### src/rtl/hazard_ctrl.sv
`default_nettype none
// ============================================================================
// Module      : hazard_ctrl
// Description : Pipeline sequencing controller for the 5-stage CPU. Produces
//               PC write enable, IF/ID stall/flush, ID/EX bubble insertion
//               and a global hold for ID/EX, EX/MEM and MEM/WB. Handles
//               load-use hazards, taken branches resolved in ID and
//               multi-cycle data-memory accesses with a timeout.
//               Optional feature macro: HAZARD_PERF_EN (stall/flush
//               performance counters; ports are tied to 0 when undefined).
// Revision    : 1.0 - initial release
// ============================================================================
module hazard_ctrl #(
    parameter int REG_ADDR_W  = 5,
    parameter int MEM_TIMEOUT = 16,   // legal range 2..255
    parameter int CNT_W       = 32
) (
    input  logic                  clk_i,
    input  logic                  rst_i,            // asynchronous, active low
    input  logic                  start_i,
    input  logic [REG_ADDR_W-1:0] id_rs1_i,
    input  logic [REG_ADDR_W-1:0] id_rs2_i,
    input  logic                  id_uses_rs2_i,
    input  logic [REG_ADDR_W-1:0] ex_rd_i,
    input  logic                  ex_memread_i,
    input  logic                  id_branch_taken_i,
    input  logic                  mem_req_i,
    input  logic                  mem_ack_i,
    output logic                  pc_write_o,
    output logic                  if_id_stall_o,
    output logic                  if_id_flush_o,
    output logic                  id_ex_bubble_o,
    output logic                  pipe_hold_o,
    output logic                  err_o,
    output logic [1:0]            state_o,
    output logic [CNT_W-1:0]      stall_cnt_o,
    output logic [CNT_W-1:0]      flush_cnt_o
);

    typedef enum logic [1:0] {
        S_IDLE     = 2'd0,
        S_RUN      = 2'd1,
        S_MEM_WAIT = 2'd2,
        S_ERROR    = 2'd3
    } state_t;

    // Last wait count value before the access is declared lost.
    localparam logic [7:0] c_WAIT_LAST = 8'(MEM_TIMEOUT - 1);

    state_t     r_state;
    state_t     w_state_nxt;
    logic [7:0] r_wait_cnt;
    logic [7:0] w_wait_cnt_nxt;

    logic w_load_use;
    logic w_mem_pending;
    logic w_rs1_match;
    logic w_rs2_match;

    // Load in EX writes a register the ID instruction reads; x0 never hazards.
    assign w_rs1_match   = (ex_rd_i == id_rs1_i);
    assign w_rs2_match   = id_uses_rs2_i & (ex_rd_i == id_rs2_i);
    assign w_load_use    = ex_memread_i & (ex_rd_i != '0) & (w_rs1_match | w_rs2_match);

    // A request that is not acknowledged in its issue cycle needs a wait.
    assign w_mem_pending = mem_req_i & ~mem_ack_i;

    assign state_o = r_state;

    // State and wait counter registers.
    always_ff @(posedge clk_i or negedge rst_i) begin
        if (!rst_i) begin
            r_state    <= S_IDLE;
            r_wait_cnt <= 8'd0;
        end else begin
            r_state    <= w_state_nxt;
            r_wait_cnt <= w_wait_cnt_nxt;
        end
    end

    // Mealy decode of outputs and next state; the frozen pipeline is the default.
    always_comb begin
        pc_write_o     = 1'b0;
        if_id_stall_o  = 1'b1;
        if_id_flush_o  = 1'b0;
        id_ex_bubble_o = 1'b0;
        pipe_hold_o    = 1'b1;
        err_o          = 1'b0;
        w_state_nxt    = r_state;
        w_wait_cnt_nxt = r_wait_cnt;

        case (r_state)
            S_IDLE: begin
                if (start_i) begin
                    w_state_nxt = S_RUN;
                end
            end

            S_RUN: begin
                if (w_mem_pending) begin
                    // Whole pipeline freezes until the data memory answers.
                    w_state_nxt    = S_MEM_WAIT;
                    w_wait_cnt_nxt = 8'd0;
                end else begin
                    pipe_hold_o = 1'b0;
                    if (w_load_use) begin
                        // Hold IF/ID and PC one cycle; the load moves on to
                        // MEM so the hazard is gone next cycle. A taken
                        // branch here is dropped and re-resolves next cycle.
                        id_ex_bubble_o = 1'b1;
                    end else if (id_branch_taken_i) begin
                        pc_write_o    = 1'b1;
                        if_id_stall_o = 1'b0;
                        if_id_flush_o = 1'b1;
                    end else begin
                        pc_write_o    = 1'b1;
                        if_id_stall_o = 1'b0;
                    end
                    if (!start_i) begin
                        w_state_nxt = S_IDLE;
                    end
                end
            end

            S_MEM_WAIT: begin
                if (mem_ack_i) begin
                    // Release every hold in the ack cycle itself. start_i
                    // is only looked at here, never earlier in the wait.
                    pc_write_o     = 1'b1;
                    if_id_stall_o  = 1'b0;
                    pipe_hold_o    = 1'b0;
                    w_wait_cnt_nxt = 8'd0;
                    w_state_nxt    = start_i ? S_RUN : S_IDLE;
                end else if (r_wait_cnt == c_WAIT_LAST) begin
                    w_state_nxt = S_ERROR;
                end else begin
                    w_wait_cnt_nxt = r_wait_cnt + 8'd1;
                end
            end

            S_ERROR: begin
                // Sticky until reset.
                err_o = 1'b1;
            end

            default: begin
                w_state_nxt = S_IDLE;
            end
        endcase
    end

`ifdef HAZARD_PERF_EN
    localparam logic [CNT_W-1:0] c_CNT_ONE = {{(CNT_W-1){1'b0}}, 1'b1};

    logic [CNT_W-1:0] r_stall_cnt;
    logic [CNT_W-1:0] r_flush_cnt;
    logic             w_stall_evt;

    // Stalls count only while the CPU is actually running or waiting.
    assign w_stall_evt = ((r_state == S_RUN) | (r_state == S_MEM_WAIT)) & if_id_stall_o;

    // Saturating stall and flush event counters.
    always_ff @(posedge clk_i or negedge rst_i) begin
        if (!rst_i) begin
            r_stall_cnt <= '0;
            r_flush_cnt <= '0;
        end else begin
            if (w_stall_evt && (r_stall_cnt != '1)) begin
                r_stall_cnt <= r_stall_cnt + c_CNT_ONE;
            end
            if (if_id_flush_o && (r_flush_cnt != '1)) begin
                r_flush_cnt <= r_flush_cnt + c_CNT_ONE;
            end
        end
    end

    assign stall_cnt_o = r_stall_cnt;
    assign flush_cnt_o = r_flush_cnt;
`else
    assign stall_cnt_o = '0;
    assign flush_cnt_o = '0;
`endif

endmodule
`default_nettype wire

### config.mk
export PLATFORM = ihp-sg13g2
export DESIGN_NAME = hazard_ctrl
export DESIGN_NICKNAME = d
export VERILOG_FILES = /design/src/rtl/hazard_ctrl.sv
export SDC_FILE = /design/constraint.sdc
export NUM_CORES = 1
export LEC_CHECK = 0
export ABC_AREA = 1
export CORE_MARGIN = 24
export CORE_UTILIZATION = 45
export DETAILED_ROUTE_END_ITERATION = 8
export DONT_BUFFER_PORTS = 1
export HOLD_SLACK_MARGIN = 0.03
export MAX_ROUTING_LAYER = Metal4
export PLACE_DENSITY = 0.63
export SKIP_LAST_GASP = 1
export SLEW_MARGIN = 20
export SYNTH_ARGS = -nofsm -noshare
export SYNTH_HDL_FRONTEND = slang
export SYNTH_SLANG_ARGS = --single-unit
### constraint.sdc
create_clock -name clk_i -period 1.03 [get_ports clk_i]
set_clock_uncertainty 0.15 [all_clocks]
set_input_delay 0.103 -clock clk_i [delete_from_list [all_inputs] [get_ports clk_i]]
set_output_delay 0.103 -clock clk_i [all_outputs]
set_load 0.01 [all_outputs]
### ihp-sg13g2_excerpts/config.mk
# From ihp-sg13g2/config.mk (excerpt)
# The design's config.mk overrides what is set with ?=.
export DONT_USE_CELLS += \
sg13g2_lgcp_1 \
sg13g2_sighold \
sg13g2_slgcp_1 \
sg13g2_dfrbp_2
export IO_PLACER_V ?= Metal2
export IO_PLACER_H ?= Metal3
export CORE_MARGIN ?= 17.5
export PLACE_DENSITY ?= 0.65
export MIN_ROUTING_LAYER    ?= Metal2
export MAX_ROUTING_LAYER    ?= Metal5
### ihp-sg13g2_excerpts/tech.lef
# From ihp-sg13g2/lef/sg13g2_tech.lef (excerpt)
LAYER Metal1
  TYPE ROUTING ;
  DIRECTION HORIZONTAL ;
  PITCH 0.42 ;
  WIDTH 0.16 ;
END Metal1
LAYER Metal2
  TYPE ROUTING ;
  DIRECTION VERTICAL ;
  PITCH 0.48 ;
  WIDTH 0.20 ;
END Metal2
LAYER Metal3
  TYPE ROUTING ;
  DIRECTION HORIZONTAL ;
  PITCH 0.42 ;
  WIDTH 0.20 ;
END Metal3
LAYER Metal4
  TYPE ROUTING ;
  DIRECTION VERTICAL ;
  PITCH 0.48 ;
  WIDTH 0.20 ;
END Metal4
LAYER Metal5
  TYPE ROUTING ;
  DIRECTION HORIZONTAL ;
  PITCH 0.42 ;
  WIDTH 0.20 ;
END Metal5
# From ihp-sg13g2/lef/sg13g2_stdcell.lef (excerpt)
SITE CoreSite
  CLASS CORE ;
  SIZE 0.48 BY 3.78 ;
END CoreSite
### ihp-sg13g2_excerpts/setRC.tcl
# From ihp-sg13g2/setRC.tcl (excerpt)
# Resistance in kohm and capacitance in pF, per um of wire. Final timing uses extracted values instead.
set_layer_rc -layer Metal2 -resistance 2.53519E-03 -capacitance 1.69121E-04
set_layer_rc -layer Metal3 -resistance 1.54329E-03 -capacitance 1.82832E-04
set_layer_rc -layer Metal4 -resistance 6.31424E-04 -capacitance 1.66454E-04
set_layer_rc -layer Metal5 -resistance 6.84051E-04 -capacitance 8.57431E-05
set_wire_rc -signal -resistance 2.07259E-03 -capacitance 1.73072E-04
set_wire_rc -clock -resistance 2.48603E-03 -capacitance 1.44812E-04
### ihp-sg13g2_excerpts/cells.lib
/* Excerpt of the cell library that the flow read, with its values unchanged. It holds, for a
   selection of cell families, the type with the most total area after synthesis (run 1). It also
   covers part of the worst setup path after layout (run 1). Delay tables are given for some arcs of
   that path. Everything else is left out. */
/* ihp-sg13g2/lib/sg13g2_stdcell_typ_1p20V_25C.lib */
library (sg13g2_stdcell_typ_1p20V_25C) {
  delay_model : table_lookup;
  capacitive_load_unit (1,pf);
  leakage_power_unit : "1pW";
  time_unit : "1ns";
  voltage_unit : "1V";
  nom_temperature : 25;
  nom_voltage : 1.2;
  operating_conditions (sg13g2_stdcell_typ_1p20V_25C) {
    process : 1;
    temperature : 25;
    voltage : 1.2;
  }
  lu_table_template (TIMING_DELAY_7x7ds1) {
    variable_1 : input_net_transition;
    variable_2 : total_output_net_capacitance;
  }
  cell (sg13g2_buf_1) {
    area : 7.2576;
    cell_leakage_power : 110.317;
    pin (X) {
      direction : "output";
      function : "A";
      max_capacitance : 0.3;
    }
    pin (A) {
      direction : "input";
      capacitance : 0.00226339;
    }
  }
  cell (sg13g2_dfrbpq_1) {
    area : 48.9888;
    cell_leakage_power : 510.516;
    pin (Q) {
      direction : "output";
      function : "IQ";
      max_capacitance : 0.3;
    }
    pin (CLK) {
      direction : "input";
      capacitance : 0.00276968;
    }
    pin (D) {
      direction : "input";
      capacitance : 0.00141962;
    }
    pin (RESET_B) {
      direction : "input";
      capacitance : 0.00508666;
    }
    ff (IQ,IQN) {
      clear : "RESET_B'";
      clocked_on : "CLK";
      next_state : "D";
    }
  }
  cell (sg13g2_inv_1) {
    area : 5.4432;
    cell_leakage_power : 63.0032;
    pin (Y) {
      direction : "output";
      function : "!(A)";
      max_capacitance : 0.3;
    }
    pin (A) {
      direction : "input";
      capacitance : 0.00286745;
    }
  }
  cell (sg13g2_inv_2) {
    area : 7.2576;
    pin (Y) {
      direction : "output";
      function : "!(A)";
      max_capacitance : 0.6;
      timing () {
        related_pin : "A";
        timing_sense : negative_unate;
        timing_type : combinational;
        cell_rise (TIMING_DELAY_7x7ds1) {
          index_1 ("0.0186, 0.0966, 0.174, 0.3294, 0.6408, 1.263, 2.5074");
          index_2 ("0.001, 0.0468, 0.078, 0.1296, 0.216, 0.36, 0.6");
          values ( \
            "0.0178818, 0.0843021, 0.127549, 0.198992, 0.318416, 0.517816, 0.849262", \
            "0.0336635, 0.126716, 0.171697, 0.243441, 0.362913, 0.562381, 0.893961", \
            "0.0413265, 0.160105, 0.210484, 0.285225, 0.40538, 0.604393, 0.936297", \
            "0.0504743, 0.212087, 0.275556, 0.362528, 0.490817, 0.692684, 1.02415", \
            "0.0607632, 0.287058, 0.372857, 0.486796, 0.641531, 0.862875, 1.20346", \
            "0.0707555, 0.383972, 0.507, 0.661913, 0.86813, 1.14253, 1.5285", \
            "0.0768273, 0.504002, 0.678295, 0.903117, 1.18919, 1.56176, 2.05379" \
          );
        }
      }
    }
    pin (A) {
      direction : "input";
      capacitance : 0.00567488;
    }
  }
  cell (sg13g2_nand2_1) {
    area : 7.2576;
    cell_leakage_power : 81.2456;
    pin (Y) {
      direction : "output";
      function : "!(A*B)";
      max_capacitance : 0.3;
    }
    pin (A) {
      direction : "input";
      capacitance : 0.00288593;
    }
    pin (B) {
      direction : "input";
      capacitance : 0.00297812;
    }
  }
  cell (sg13g2_nand2_2) {
    area : 10.8864;
    pin (Y) {
      direction : "output";
      function : "!(A*B)";
      max_capacitance : 0.6;
      timing () {
        related_pin : "A";
        timing_sense : negative_unate;
        timing_type : combinational;
        cell_rise (TIMING_DELAY_7x7ds1) {
          index_1 ("0.0186, 0.0966, 0.174, 0.3294, 0.6408, 1.263, 2.5074");
          index_2 ("0.001, 0.0468, 0.078, 0.1296, 0.216, 0.36, 0.6");
          values ( \
            "0.0204448, 0.0866931, 0.130066, 0.201709, 0.321519, 0.521535, 0.854174", \
            "0.0389719, 0.129352, 0.17423, 0.246253, 0.366263, 0.566894, 0.898911", \
            "0.0479238, 0.162963, 0.213153, 0.287989, 0.408361, 0.608127, 0.94122", \
            "0.0586559, 0.215349, 0.278572, 0.365618, 0.493871, 0.696396, 1.0294", \
            "0.0700427, 0.290943, 0.376267, 0.490198, 0.644725, 0.866484, 1.20814", \
            "0.0791267, 0.387389, 0.510154, 0.665455, 0.870482, 1.14542, 1.53377", \
            "0.0791996, 0.503868, 0.678895, 0.90381, 1.19155, 1.56492, 2.05927" \
          );
        }
      }
    }
    pin (A) {
      direction : "input";
      capacitance : 0.00559162;
    }
    pin (B) {
      direction : "input";
      capacitance : 0.00571313;
    }
  }
  cell (sg13g2_nor2_2) {
    area : 10.8864;
    pin (Y) {
      direction : "output";
      function : "!(A+B)";
      max_capacitance : 0.3;
      timing () {
        related_pin : "B";
        timing_sense : negative_unate;
        timing_type : combinational;
        cell_rise (TIMING_DELAY_7x7ds1) {
          index_1 ("0.0186, 0.0966, 0.174, 0.3294, 0.6408, 1.263, 2.5074");
          index_2 ("0.001, 0.0234, 0.039, 0.0648, 0.108, 0.18, 0.3");
          values ( \
            "0.0310609, 0.0993172, 0.144975, 0.219761, 0.344584, 0.552478, 0.899323", \
            "0.0515849, 0.133242, 0.179925, 0.255235, 0.380412, 0.588677, 0.935714", \
            "0.062146, 0.161613, 0.212425, 0.289809, 0.415365, 0.623506, 0.970105", \
            "0.0767924, 0.204997, 0.266687, 0.354271, 0.486423, 0.696637, 1.04305", \
            "0.0960221, 0.26652, 0.346924, 0.456857, 0.612191, 0.839146, 1.19266", \
            "0.121341, 0.34647, 0.454533, 0.599503, 0.797765, 1.07213, 1.46405", \
            "0.153764, 0.45101, 0.594452, 0.790402, 1.05603, 1.41106, 1.90204" \
          );
        }
      }
    }
    pin (A) {
      direction : "input";
      capacitance : 0.00580332;
    }
    pin (B) {
      direction : "input";
      capacitance : 0.00560432;
    }
  }
  cell (sg13g2_o21ai_1) {
    area : 9.072;
    cell_leakage_power : 126.64;
    pin (Y) {
      direction : "output";
      function : "!((A1+A2)*B1)";
      max_capacitance : 0.3;
    }
    pin (A1) {
      direction : "input";
      capacitance : 0.00337155;
    }
    pin (A2) {
      direction : "input";
      capacitance : 0.0033406;
    }
    pin (B1) {
      direction : "input";
      capacitance : 0.00320963;
    }
  }
}
### The excerpt's cells in the synthesized netlist (run 1)

Cells by type
* dfrbpq_1: count 10, area 489.9 µm²
* buf_1: count 64, area 464.5 µm²
* nand2_1: count 34, area 246.8 µm²
* o21ai_1: count 16, area 145.2 µm²
* inv_1: count 17, area 92.5 µm²
* nand2_2: count 7, area 76.2 µm²
* nor2_2: count 4, area 43.5 µm²
* types not in the excerpt (12): count 32, area 342.9 µm²
* all cells: count 184, area 1901.5 µm²

### Slew, load and delay along the final worst setup path (run 1)

Extracted parasitics: loads include the wires, and delays are computed at the effective capacitance, not at the whole load.

* path type: register to output
* clock arrival at the launching flip-flop: 0.1531 ns

Arcs
* dfrbpq_2: pins CLK -> Q, edge in and out rise -> rise, wire delay to the input 0.0000 ns, slew at the input 0.0515 ns, load 0.0152 pF, cell delay 0.2054 ns, output arrival 0.3585 ns
* inv_4: pins A -> Y, edge in and out rise -> fall, wire delay to the input 0.0002 ns, slew at the input 0.0439 ns, load 0.0128 pF, cell delay 0.0297 ns, output arrival 0.3884 ns
* nor2_2: pins B -> Y, edge in and out fall -> rise, wire delay to the input 0.0000 ns, slew at the input 0.0196 ns, load 0.0167 pF, cell delay 0.0791 ns, output arrival 0.4675 ns
* inv_1: pins A -> Y, edge in and out rise -> fall, wire delay to the input 0.0002 ns, slew at the input 0.0848 ns, load 0.0103 pF, cell delay 0.0675 ns, output arrival 0.5352 ns
* nand2_2: pins A -> Y, edge in and out fall -> rise, wire delay to the input 0.0001 ns, slew at the input 0.0492 ns, load 0.0130 pF, cell delay 0.0474 ns, output arrival 0.5828 ns
* nand2_2: pins B -> Y, edge in and out rise -> fall, wire delay to the input 0.0002 ns, slew at the input 0.0459 ns, load 0.0116 pF, cell delay 0.0658 ns, output arrival 0.6488 ns
* inv_2: pins A -> Y, edge in and out fall -> rise, wire delay to the input 0.0002 ns, slew at the input 0.0468 ns, load 0.0081 pF, cell delay 0.0353 ns, output arrival 0.6843 ns
* nor2b_2: pins B_N -> Y, edge in and out rise -> rise, wire delay to the input 0.0001 ns, slew at the input 0.0281 ns, load 0.0172 pF, cell delay 0.1308 ns, output arrival 0.8152 ns

* arrival time: 0.8155 ns
* required time: 0.7770 ns
* setup slack: -0.0385 ns

==> results of run 1 <==
==> what timing repair did <==
action,CTS,global route
hold buffers,2,0
pin swaps,1,7
setup endpoints to repair,13,15
hold endpoints to repair,11,0
resized for setup,8,14
setup buffers,6,5
==> power groups by stage <==
stage               sequential, W  combinational, W  clock, W
floorplan                0.000683          0.000413         0
global placement         0.000662          0.000541         0
detailed placement       0.000664          0.000550         0
CTS                      0.000655          0.000620  0.000150
global route             0.000657          0.000796  0.000163
finish                   0.000654          0.000725  0.000145
==> how the worst max path moves through the flow <==
stage,start,end,slack [ns],depth (start not counted)
2_1_floorplan,state_o[1],pc_write_o,0.01,8
3_3_place_gp,r_wait_cnt[4],r_wait_cnt[2],0.01,6
3_5_place_dp,r_wait_cnt[0],r_wait_cnt[7],-0.005,8
4_1_cts,state_o[0],pc_write_o,-0.03,9
5_1_grt,state_o[0],pc_write_o,-0.1,8
6_report,state_o[0],pc_write_o,-0.04,7
==> registers in the layout, indices dropped and copies added (netlist names) <==
name / cells
r_wait_cnt: 8
state_o: 2
==> synthesized netlist by cell type (all sizes together) <==
master	count	area, µm²
a21oi	2	23.6
buf	64	464
dfrbpq	10	490
inv	18	103
nand2	41	323
nand2b	1	9.07
nand3	2	18.1
nand3b	2	25.4
nor2	11	94.3
nor2b	5	45.4
nor4	2	21.8
o21ai	16	145
tielo	1	7.26
xnor2	5	72.6
xor2	4	58.1
==> layout make-up <==
type	count	area (µm²)	share of cell area
Multi-Input combinational cell	91	893	0.395
Sequential cell	10	494	0.218
Tie cell	64	464	0.205
Timing Repair Buffer	31	267	0.118
Inverter	18	111	0.0489
Clock buffer	4	34.5	0.0152
==> layer usage <==
metal   track usage  vias up
Metal5            -        -
Metal1            -      509
Metal4            0        0
Metal3       0.0854       10
Metal2        0.114      389
==> worst reg2reg max path: stages (launching register included) <==
cell and delay [ns]:
dfrbpq_2 0.21, inv_4 0.03, nand2_2 0.05, buf_2 0.08
inv_2 0.03, nand2_2 0.04, nand2_2 0.05, a21oi_2 0.09
buf_2 0.13, nand2_2 0.05, o21ai_1 0.04
==> metrics by stage <==
stage	setup TNS (ns)	cells	area [µm²]
2_1_floorplan	0	247	2360
3_3_place_gp	0	200	2020
3_5_place_dp	-0.00475	200	2020
4_1_cts	-0.220	212	2160
5_1_grt	-1.12	218	2260
6_report	-0.145	218	2260
==> cells by family (layout without fill, tap and decap cells) <==
| kind of cell | Yosys count | count (layout) | synth area share |
|---|---|---|---|
| buffers and inverters | 82 | 53 | 0.299 |
| AND/OR/NAND/NOR | 64 | 64 | 0.282 |
| AO/OA/AOI/OAI | 18 | 18 | 0.0887 |
| flip-flops | 10 | 10 | 0.258 |
| XOR/XNOR | 9 | 9 | 0.0687 |
| other | 1 | 64 | 0.00382 |
==> flow_summary.toml, run 1 <==
[route]
drc = 0
vias = 908
dr.pass1.iters = 4
wire_per_inst_um = 22.6
highest_layer = "Metal4"
drt-vias-per-instance = 4.17
wl_metal3_um = 2450
routed_wirelength_um = 4930
antenna_left = 0
metal4_length_um = 22
detail_route.iter0.violations = 42
metal2_length_um = 2450

[critical_path]
slowest_delay_ns = 0.21
crit_fanout = 3
crit_type = "reg -> out"
cp.arrival_ns = 0.82
cp-start-kind = "flip-flop"
crit_top_cell = "nand2_2"
cp_top_family = "simple AND/OR/NAND/NOR gates"
path_cells = "inv_4 -> nor2_2 -> inv_1 -> nand2_2 -> nand2_2 -> inv_2 -> nor2b_2"
crit_buf_inv = 3
worstReg2RegEnd = "r_wait_cnt[1]"
r2r_setup_slack_ns = -0.02
worstPathRequired_ns = 0.78
endpoint_kind = "output pin"
reg2reg_depth = 10
crit_slowest_cell = "dfrbpq_2"
reg2reg_from = "state_o[0]"

[synthesis]
syn_avg_cell_area_um2 = 10.3
yosys_warnings = 1
yosysSeqAreaShare = 0.258
synth_cells = 184
syn_area_mm2 = 0.00190
synth.distinct_cells = 19
ys_ff_latch = 10

[cts]
clockBufferDepth = 2
cts.sinks = 10
cts_tree = "done"
clkTransAtPathRegs_ns = 0.05
clk_latency_ns = 0.16
cts_buffers = 3
cts.htree.levels = 1
cts_root_buf = "buf_2"

[status]
run_status = "complete, but fails checks"
violations = "setup timing"

[power_and_ir_drop]
netSwitchingFraction = 0.358
clkPwrFrac = 0.095
p_leak_nw = 111
pwr-share-comb = 0.476
seq_power_share = 0.429
fin_total_pwr_w = 0.00152
pwr_density_cell_mw_per_mm2 = 674
ir_drop_uv = 6090
internal_power_w = 0.000979
p_switching_w = 0.000545

[timing]
setup_viol = 8
min_period_ns = 1.07
rsz0062_at_grt = "yes"
min_period_over_period = 1.04
slew_headroom = 0.912
clock.fmax_mhz = 936
drv_fanout = 0
setup_ws_ns = -0.0385
hold_slack_ns = 0.0373
hold_viol = 0
slew_viol_final = 0
worstMarginPinSlew_ns = 0.221

[placed_design]
gp_congestion = 0.737
post-place-ws_ns = -0.00475
io_buffers = 0
hpwl_um = 4370

[die]
start_util = 0.485
io_pins = 95
core_area_mm2 = 0.00392
die_h_um = 113
num_rows = 16
taps = 0
dieArea_mm2 = 0.0128
dieWidth_um = 113

[finish]
syn_to_final_growth_pct = 19.0
fill_cells = 233
layout.nets = 242
layout_common_cells = "tielo (64), nand2_1 (25), buf_1 (25), nand2_2 (16), o21ai_1 (16)"
post-route-util = 0.577
drive_gt1_frac = 0.183
layout_commonest_cell = "tielo"
antennaDiodeCount = 0

[global_route]
grt_pass1_wl_um = 6600
grt_pass1_vias = 926
antenna_found_initial = 0
grt_overflow = 0
globalRouteTotalUtil = 0.0684
grt_max_degree = 11

[hold_path]
hold_class = "in -> reg"
whs_endpoint = "state_o[0]"
hold_depth = 3
holdCritStartpoint = "mem_ack_i"

[job]
drv_cap = 0
No activity file was read; power rests on OpenSTA's default activity.
==> inputs of run 2 (changes only) <==
--- a/config.mk
+++ b/config.mk
@@ -6,13 +6,16 @@
 export NUM_CORES = 1
 export LEC_CHECK = 0
 export ABC_AREA = 1
+export CAP_MARGIN = 20
 export CORE_MARGIN = 24
 export CORE_UTILIZATION = 45
+export CTS_BUF_LIST = sg13g2_buf_8 sg13g2_buf_16
 export DETAILED_ROUTE_END_ITERATION = 8
 export DONT_BUFFER_PORTS = 1
 export HOLD_SLACK_MARGIN = 0.03
 export MAX_ROUTING_LAYER = Metal4
 export PLACE_DENSITY = 0.63
+export SETUP_SLACK_MARGIN = 0.2
 export SKIP_LAST_GASP = 1
 export SLEW_MARGIN = 20
 export SYNTH_ARGS = -nofsm -noshare
==> run 2 against run 1 <==
Die area did not move. Total power grew 14%. Wire length is 2.1% higher. Sequential power grew 2%. Via count up 2.3%. Flip-flop and latch count stayed put. Clock-buffer cell count is 1 lower. Critical path depth grew 2. The flow finishes with violations (hold timing, setup timing). Register-to-register slack lost 0.02 ns. Critical endpoint unchanged.
==> flow_summary.toml, run 2 (synthesis gave the netlist of run 1 again) <==
[route]
wl_metal3_um = 2430
drc = 0
metal2_length_um = 2580
vias = 929
drt-vias-per-instance = 4.22
routed_wirelength_um = 5030
antenna_left = 0
metal4_length_um = 24
wire_per_inst_um = 22.9
dr.pass1.iters = 4
detail_route.iter0.violations = 46

[die]
io_pins = 95
die_h_um = 113
core_area_mm2 = 0.00392
dieWidth_um = 113
num_rows = 16
start_util = 0.485
dieArea_mm2 = 0.0128
taps = 0

[critical_path]
endpoint_kind = "output pin"
cp-start-kind = "flip-flop"
worstReg2RegEnd = "r_wait_cnt[4]"
crit_top_cell = "nand2_2"
slowest_delay_ns = 0.19
worstPathRequired_ns = 0.78
crit_fanout = 3
crit_slowest_cell = "dfrbpq_2"
reg2reg_depth = 9
r2r_setup_slack_ns = -0.04
reg2reg_from = "state_o[0]"
cp.arrival_ns = 0.82
crit_type = "reg -> out"
path_cells = "inv_4 -> nor2_2 -> nand2_2 -> buf_2 -> nand2_2 -> inv_2 -> nand2_2 -> inv_2 -> nor2b_2"

[timing]
clock.fmax_mhz = 934
hold_viol = 1
rsz0062_at_grt = "yes"
min_period_ns = 1.07
setup_ws_ns = -0.0410
slew_viol_final = 0
hold_slack_ns = -0.00469
worstMarginPinSlew_ns = 0.190
slew_headroom = 0.924
drv_fanout = 0
setup_viol = 11
min_period_over_period = 1.04

[cts]
cts_tree = "done"
ctsHoldBuffers = 2
clk_latency_ns = 0.12
cts_root_buf = "buf_8"
clkTransAtPathRegs_ns = 0.03
cts.htree.levels = 1
cts.sinks = 10
clockBufferDepth = 2
cts_buffers = 3

[global_route]
antenna_found_initial = 0
globalRouteTotalUtil = 0.0732
grt_max_degree = 11
grt_pass1_wl_um = 7100
grt_overflow = 0
grt_pass1_vias = 1014

[power_and_ir_drop]
fin_total_pwr_w = 0.00173
p_leak_nw = 102
pwr_density_cell_mw_per_mm2 = 729
ir_drop_uv = 6090

[finish]
fill_cells = 249
largest_reg_flops = 8
syn_to_final_growth_pct = 25.0
stdcell_count = 220
post-route-util = 0.606
antennaDiodeCount = 0
layout_commonest_cell = "tielo"
largest_register = "r_wait_cnt"
layout.nets = 244
layout_common_cells = "tielo (64), buf_1 (25), nand2_1 (21), nand2_2 (20), o21ai_1 (16)"
drive_gt1_frac = 0.236

[status]
violations = "hold timing, setup timing"
run_status = "complete, but fails checks"

[job]
drv_cap = 0

[placed_design]
dp_cells = 199
io_buffers = 0
hpwl_um = 4430
gp_congestion = 0.748
post-place-ws_ns = -0.0197

[hold_path]
hold_depth = 3
whs_endpoint = "r_wait_cnt[0]"
hold_class = "in -> reg"
holdCritStartpoint = "mem_ack_i"
-- run 2: changes by cell type in the layout (fill, tap and decap cells not counted), sizes merged --
cell / delta
buf: +1
inv: +1
-- run 2: timing repair --
action / CTS / global route
resized for setup: 12 / 9
setup buffers: 12 / 2
setup endpoints to repair: 16 / 24
pin swaps: 12 / 5
hold endpoints to repair: 13 / 2
-- run 2: cell type report --
class | instances | area, µm² | area share
clock buffer | 3 | 70.8 | 0.0298
clock inverter | 1 | 5.44 | 0.00229
inverter | 18 | 114 | 0.0481
multi-input combinational | 91 | 907 | 0.382
sequential | 10 | 503 | 0.211
tie | 64 | 464 | 0.195
timing repair buffer | 33 | 312 | 0.131
-- run 2: worst max-delay path, delay by kind of cell, from the launching register on --
family                 cells  cell delay, ns
AND/OR/NAND/NOR            5            0.31
buffers and inverters      4            0.18
flip-flops                 1            0.19
-- run 2: metrics by stage --
| step | area [µm²] | setup TNS, ns |
|---|---|---|
| 6_report | 2380 | -0.243 |
| 5_1_grt | 2380 | -1.18 |
| 4_1_cts | 2310 | -0.0881 |
| 3_5_place_dp | 2080 | -0.105 |
| 3_3_place_gp | 2080 | 0 |
| 2_1_floorplan | 2410 | 0 |
-- run 2: worst max-delay path by stage --
stage / startpoint / slack (ns) / endpoint
5_1_grt: state_o[0] / -0.11 / id_ex_bubble_o
3_3_place_gp: r_wait_cnt[3] / 0.008 / r_wait_cnt[7]
2_1_floorplan: r_wait_cnt[1] / 0.06 / r_wait_cnt[7]
3_5_place_dp: r_wait_cnt[3] / -0.02 / r_wait_cnt[1]
6_report: state_o[0] / -0.04 / pc_write_o
4_1_cts: state_o[0] / -0.03 / pc_write_o
-- run 2: power breakdown --
part           internal (W)  switching (W)
sequential         0.000632      0.0000344
clock              0.000217       0.000101
combinational      0.000311       0.000439
total               0.00116       0.000574
-- run 2: per-layer routing --
metal	global-route usage	vias up	share of wire
Metal1	-	515	-
Metal2	0.123	404	0.51
Metal3	0.0909	10	0.48
Metal4	0	0	0.0048
Metal5	-	-	0
==> inputs of run 3 (changes only) <==
--- a/config.mk
+++ b/config.mk
@@ -7,14 +7,15 @@
 export LEC_CHECK = 0
 export ABC_AREA = 1
 export CAP_MARGIN = 20
-export CORE_MARGIN = 24
-export CORE_UTILIZATION = 45
+export CORE_AREA = 24 24 87 90
 export CTS_BUF_LIST = sg13g2_buf_8 sg13g2_buf_16
 export DETAILED_ROUTE_END_ITERATION = 8
+export DIE_AREA = 0 0 111 114
 export DONT_BUFFER_PORTS = 1
 export HOLD_SLACK_MARGIN = 0.03
 export MAX_ROUTING_LAYER = Metal4
-export PLACE_DENSITY = 0.63
+export PLACE_DENSITY = 0.73
+export REMOVE_ABC_BUFFERS = 1
 export SETUP_SLACK_MARGIN = 0.2
 export SKIP_LAST_GASP = 1
 export SLEW_MARGIN = 20
==> run 3 against run 2 <==
The run ends with setup timing unresolved. Flip-flop and latch count is the same. First-iteration DRC count increased by 33%. Combinational power increased by 3.7%. Core utilization is 0.85 points higher. Non-clock buffer count shrank 6. Clock-buffer cell count unchanged. Final cell count fell by 3.2%. Via count up 2.9%. Global-route usage up 0.39 points. Highest routed layer unchanged.
==> flow_summary.toml, run 3 (synthesis gave the netlist of run 1 again) <==
[status]
run_status = "complete, but fails checks"
violations = "setup timing"

[die]
start_util = 0.500
io_pins = 95
dieArea_mm2 = 0.0127
die_h_um = 114
taps = 0
core_area_mm2 = 0.00380
dieWidth_um = 111
num_rows = 16

[finish]
post-route-util = 0.615
layout_common_cells = "tielo (64), nand2_1 (21), nand2_2 (20), buf_1 (17), o21ai_1 (16)"
antennaDiodeCount = 0
syn_to_final_growth_pct = 23.0
layout_commonest_cell = "tielo"
largest_reg_flops = 8
layout.nets = 238
drive_gt1_frac = 0.235
stdcell_count = 213
largest_register = "r_wait_cnt"

[placed_design]
dp_cells = 202
io_buffers = 0
gp_congestion = 0.804
hpwl_um = 4400

[timing]
slew_headroom = 0.939
setup_viol = 3
rsz0062_at_grt = "yes"
setup_ws_ns = -0.0174
hold_viol = 0
slew_viol_final = 0
clock.fmax_mhz = 955
min_period_ns = 1.05
min_period_over_period = 1.02
hold_slack_ns = 0.0530
drv_fanout = 0
worstMarginPinSlew_ns = 0.152

[job]
drv_cap = 0

[global_route]
grt_max_degree = 11
grt_overflow = 0
globalRouteTotalUtil = 0.0771
grt_pass1_wl_um = 7290
antenna_found_initial = 0
grt_pass1_vias = 975

[critical_path]
worstPathRequired_ns = 0.78
reg2reg_depth = 6
cp.arrival_ns = 0.79
cp-start-kind = "flip-flop"
crit_type = "reg -> out"
crit_fanout = 3
endpoint_kind = "output pin"

[cts]
clkTransAtPathRegs_ns = 0.03
clk_latency_ns = 0.12
cts_root_buf = "buf_8"
cts_tree = "done"
cts.sinks = 10
cts_buffers = 3
cts.htree.levels = 1
clockBufferDepth = 2

[route]
routed_wirelength_um = 5180
drc = 0
metal2_length_um = 2400
metal4_length_um = 26
wl_metal3_um = 2750
dr.pass1.iters = 4
highest_layer = "Metal4"
vias = 956
wire_per_inst_um = 24.3
antenna_left = 0
detail_route.iter0.violations = 61
drt-vias-per-instance = 4.49

[power_and_ir_drop]
pwr_density_cell_mw_per_mm2 = 748
ir_drop_uv = 6980
p_leak_nw = 102
fin_total_pwr_w = 0.00175

[hold_path]
hold_depth = 3
hold_class = "in -> reg"
==> run 3: cell count changes in the layout (fill, tap and decap cells not counted) <==
cell,before,now
buf_1,25,17
buf_2,3,4
buf_8,6,7
dfrbpq_1,3,5
dfrbpq_2,7,5
inv_1,12,13
inv_2,6,4
==> run 3: final cells by class <==
type / instances / area, µm²
multi-input combinational: 91 / 907
tie: 64 / 464
inverter: 18 / 111
sequential: 10 / 499
timing repair buffer: 27 / 287
fill: 207 / 1460
clock buffer: 3 / 70.8
==> run 3: final timing paths <==
kind	slack, ns	end	startpoint
max	-0.02	pc_write_o	state_o[0]
min	0.05	state_o[0]	mem_ack_i
max reg2reg	0	r_wait_cnt[6]	r_wait_cnt[5]
min reg2reg	0.23	r_wait_cnt[3]	r_wait_cnt[3]
max in group asynchronous	0.23	r_wait_cnt[2]	rst_i
min in group asynchronous	0.37	r_wait_cnt[7]	rst_i
==> run 3: where the power goes <==
| part | total, W | switching (W) | internal, W |
|---|---|---|---|
| Sequential | 0.000662 | 0.0000314 | 0.000630 |
| Clock | 0.000311 | 0.0000971 | 0.000214 |
| Combinational | 0.000777 | 0.000461 | 0.000316 |
==> run 3: through the flow <==
step	instance area (µm²)	setup TNS [ns]	setup slack [ns]
after floorplan	1890	-0.0105	-0.0105
after global placement	2050	0	0.0237
after detailed placement	2050	-0.0161	-0.00824
after CTS	2260	0	0.0123
after global routing	2340	-0.648	-0.0776
final	2340	-0.0234	-0.0174
==> run 3: routing by layer <==
metal | vias up | track usage
Metal2 | 441 | 0.130
Metal1 | 503 | -
Metal5 | - | -
Metal3 | 12 | 0.0949
Metal4 | 0 | 0
==> run 3: critical path: stages (launching register included) <==
cell,delay [ns]
dfrbpq_2,0.20
inv_4,0.03
nor2_2,0.07
nand2_1,0.11
nand2_2,0.07
inv_2,0.04
nand2_2,0.04
inv_2,0.03
nor2b_2,0.09
==> run 3: timing repair <==
action,CTS,global route
setup buffers,3,2
endpoints found under the hold margin,11,0
pin swaps,7,5
gates resized for setup,24,14
setup endpoints to repair,16,24
hold buffers,2,0
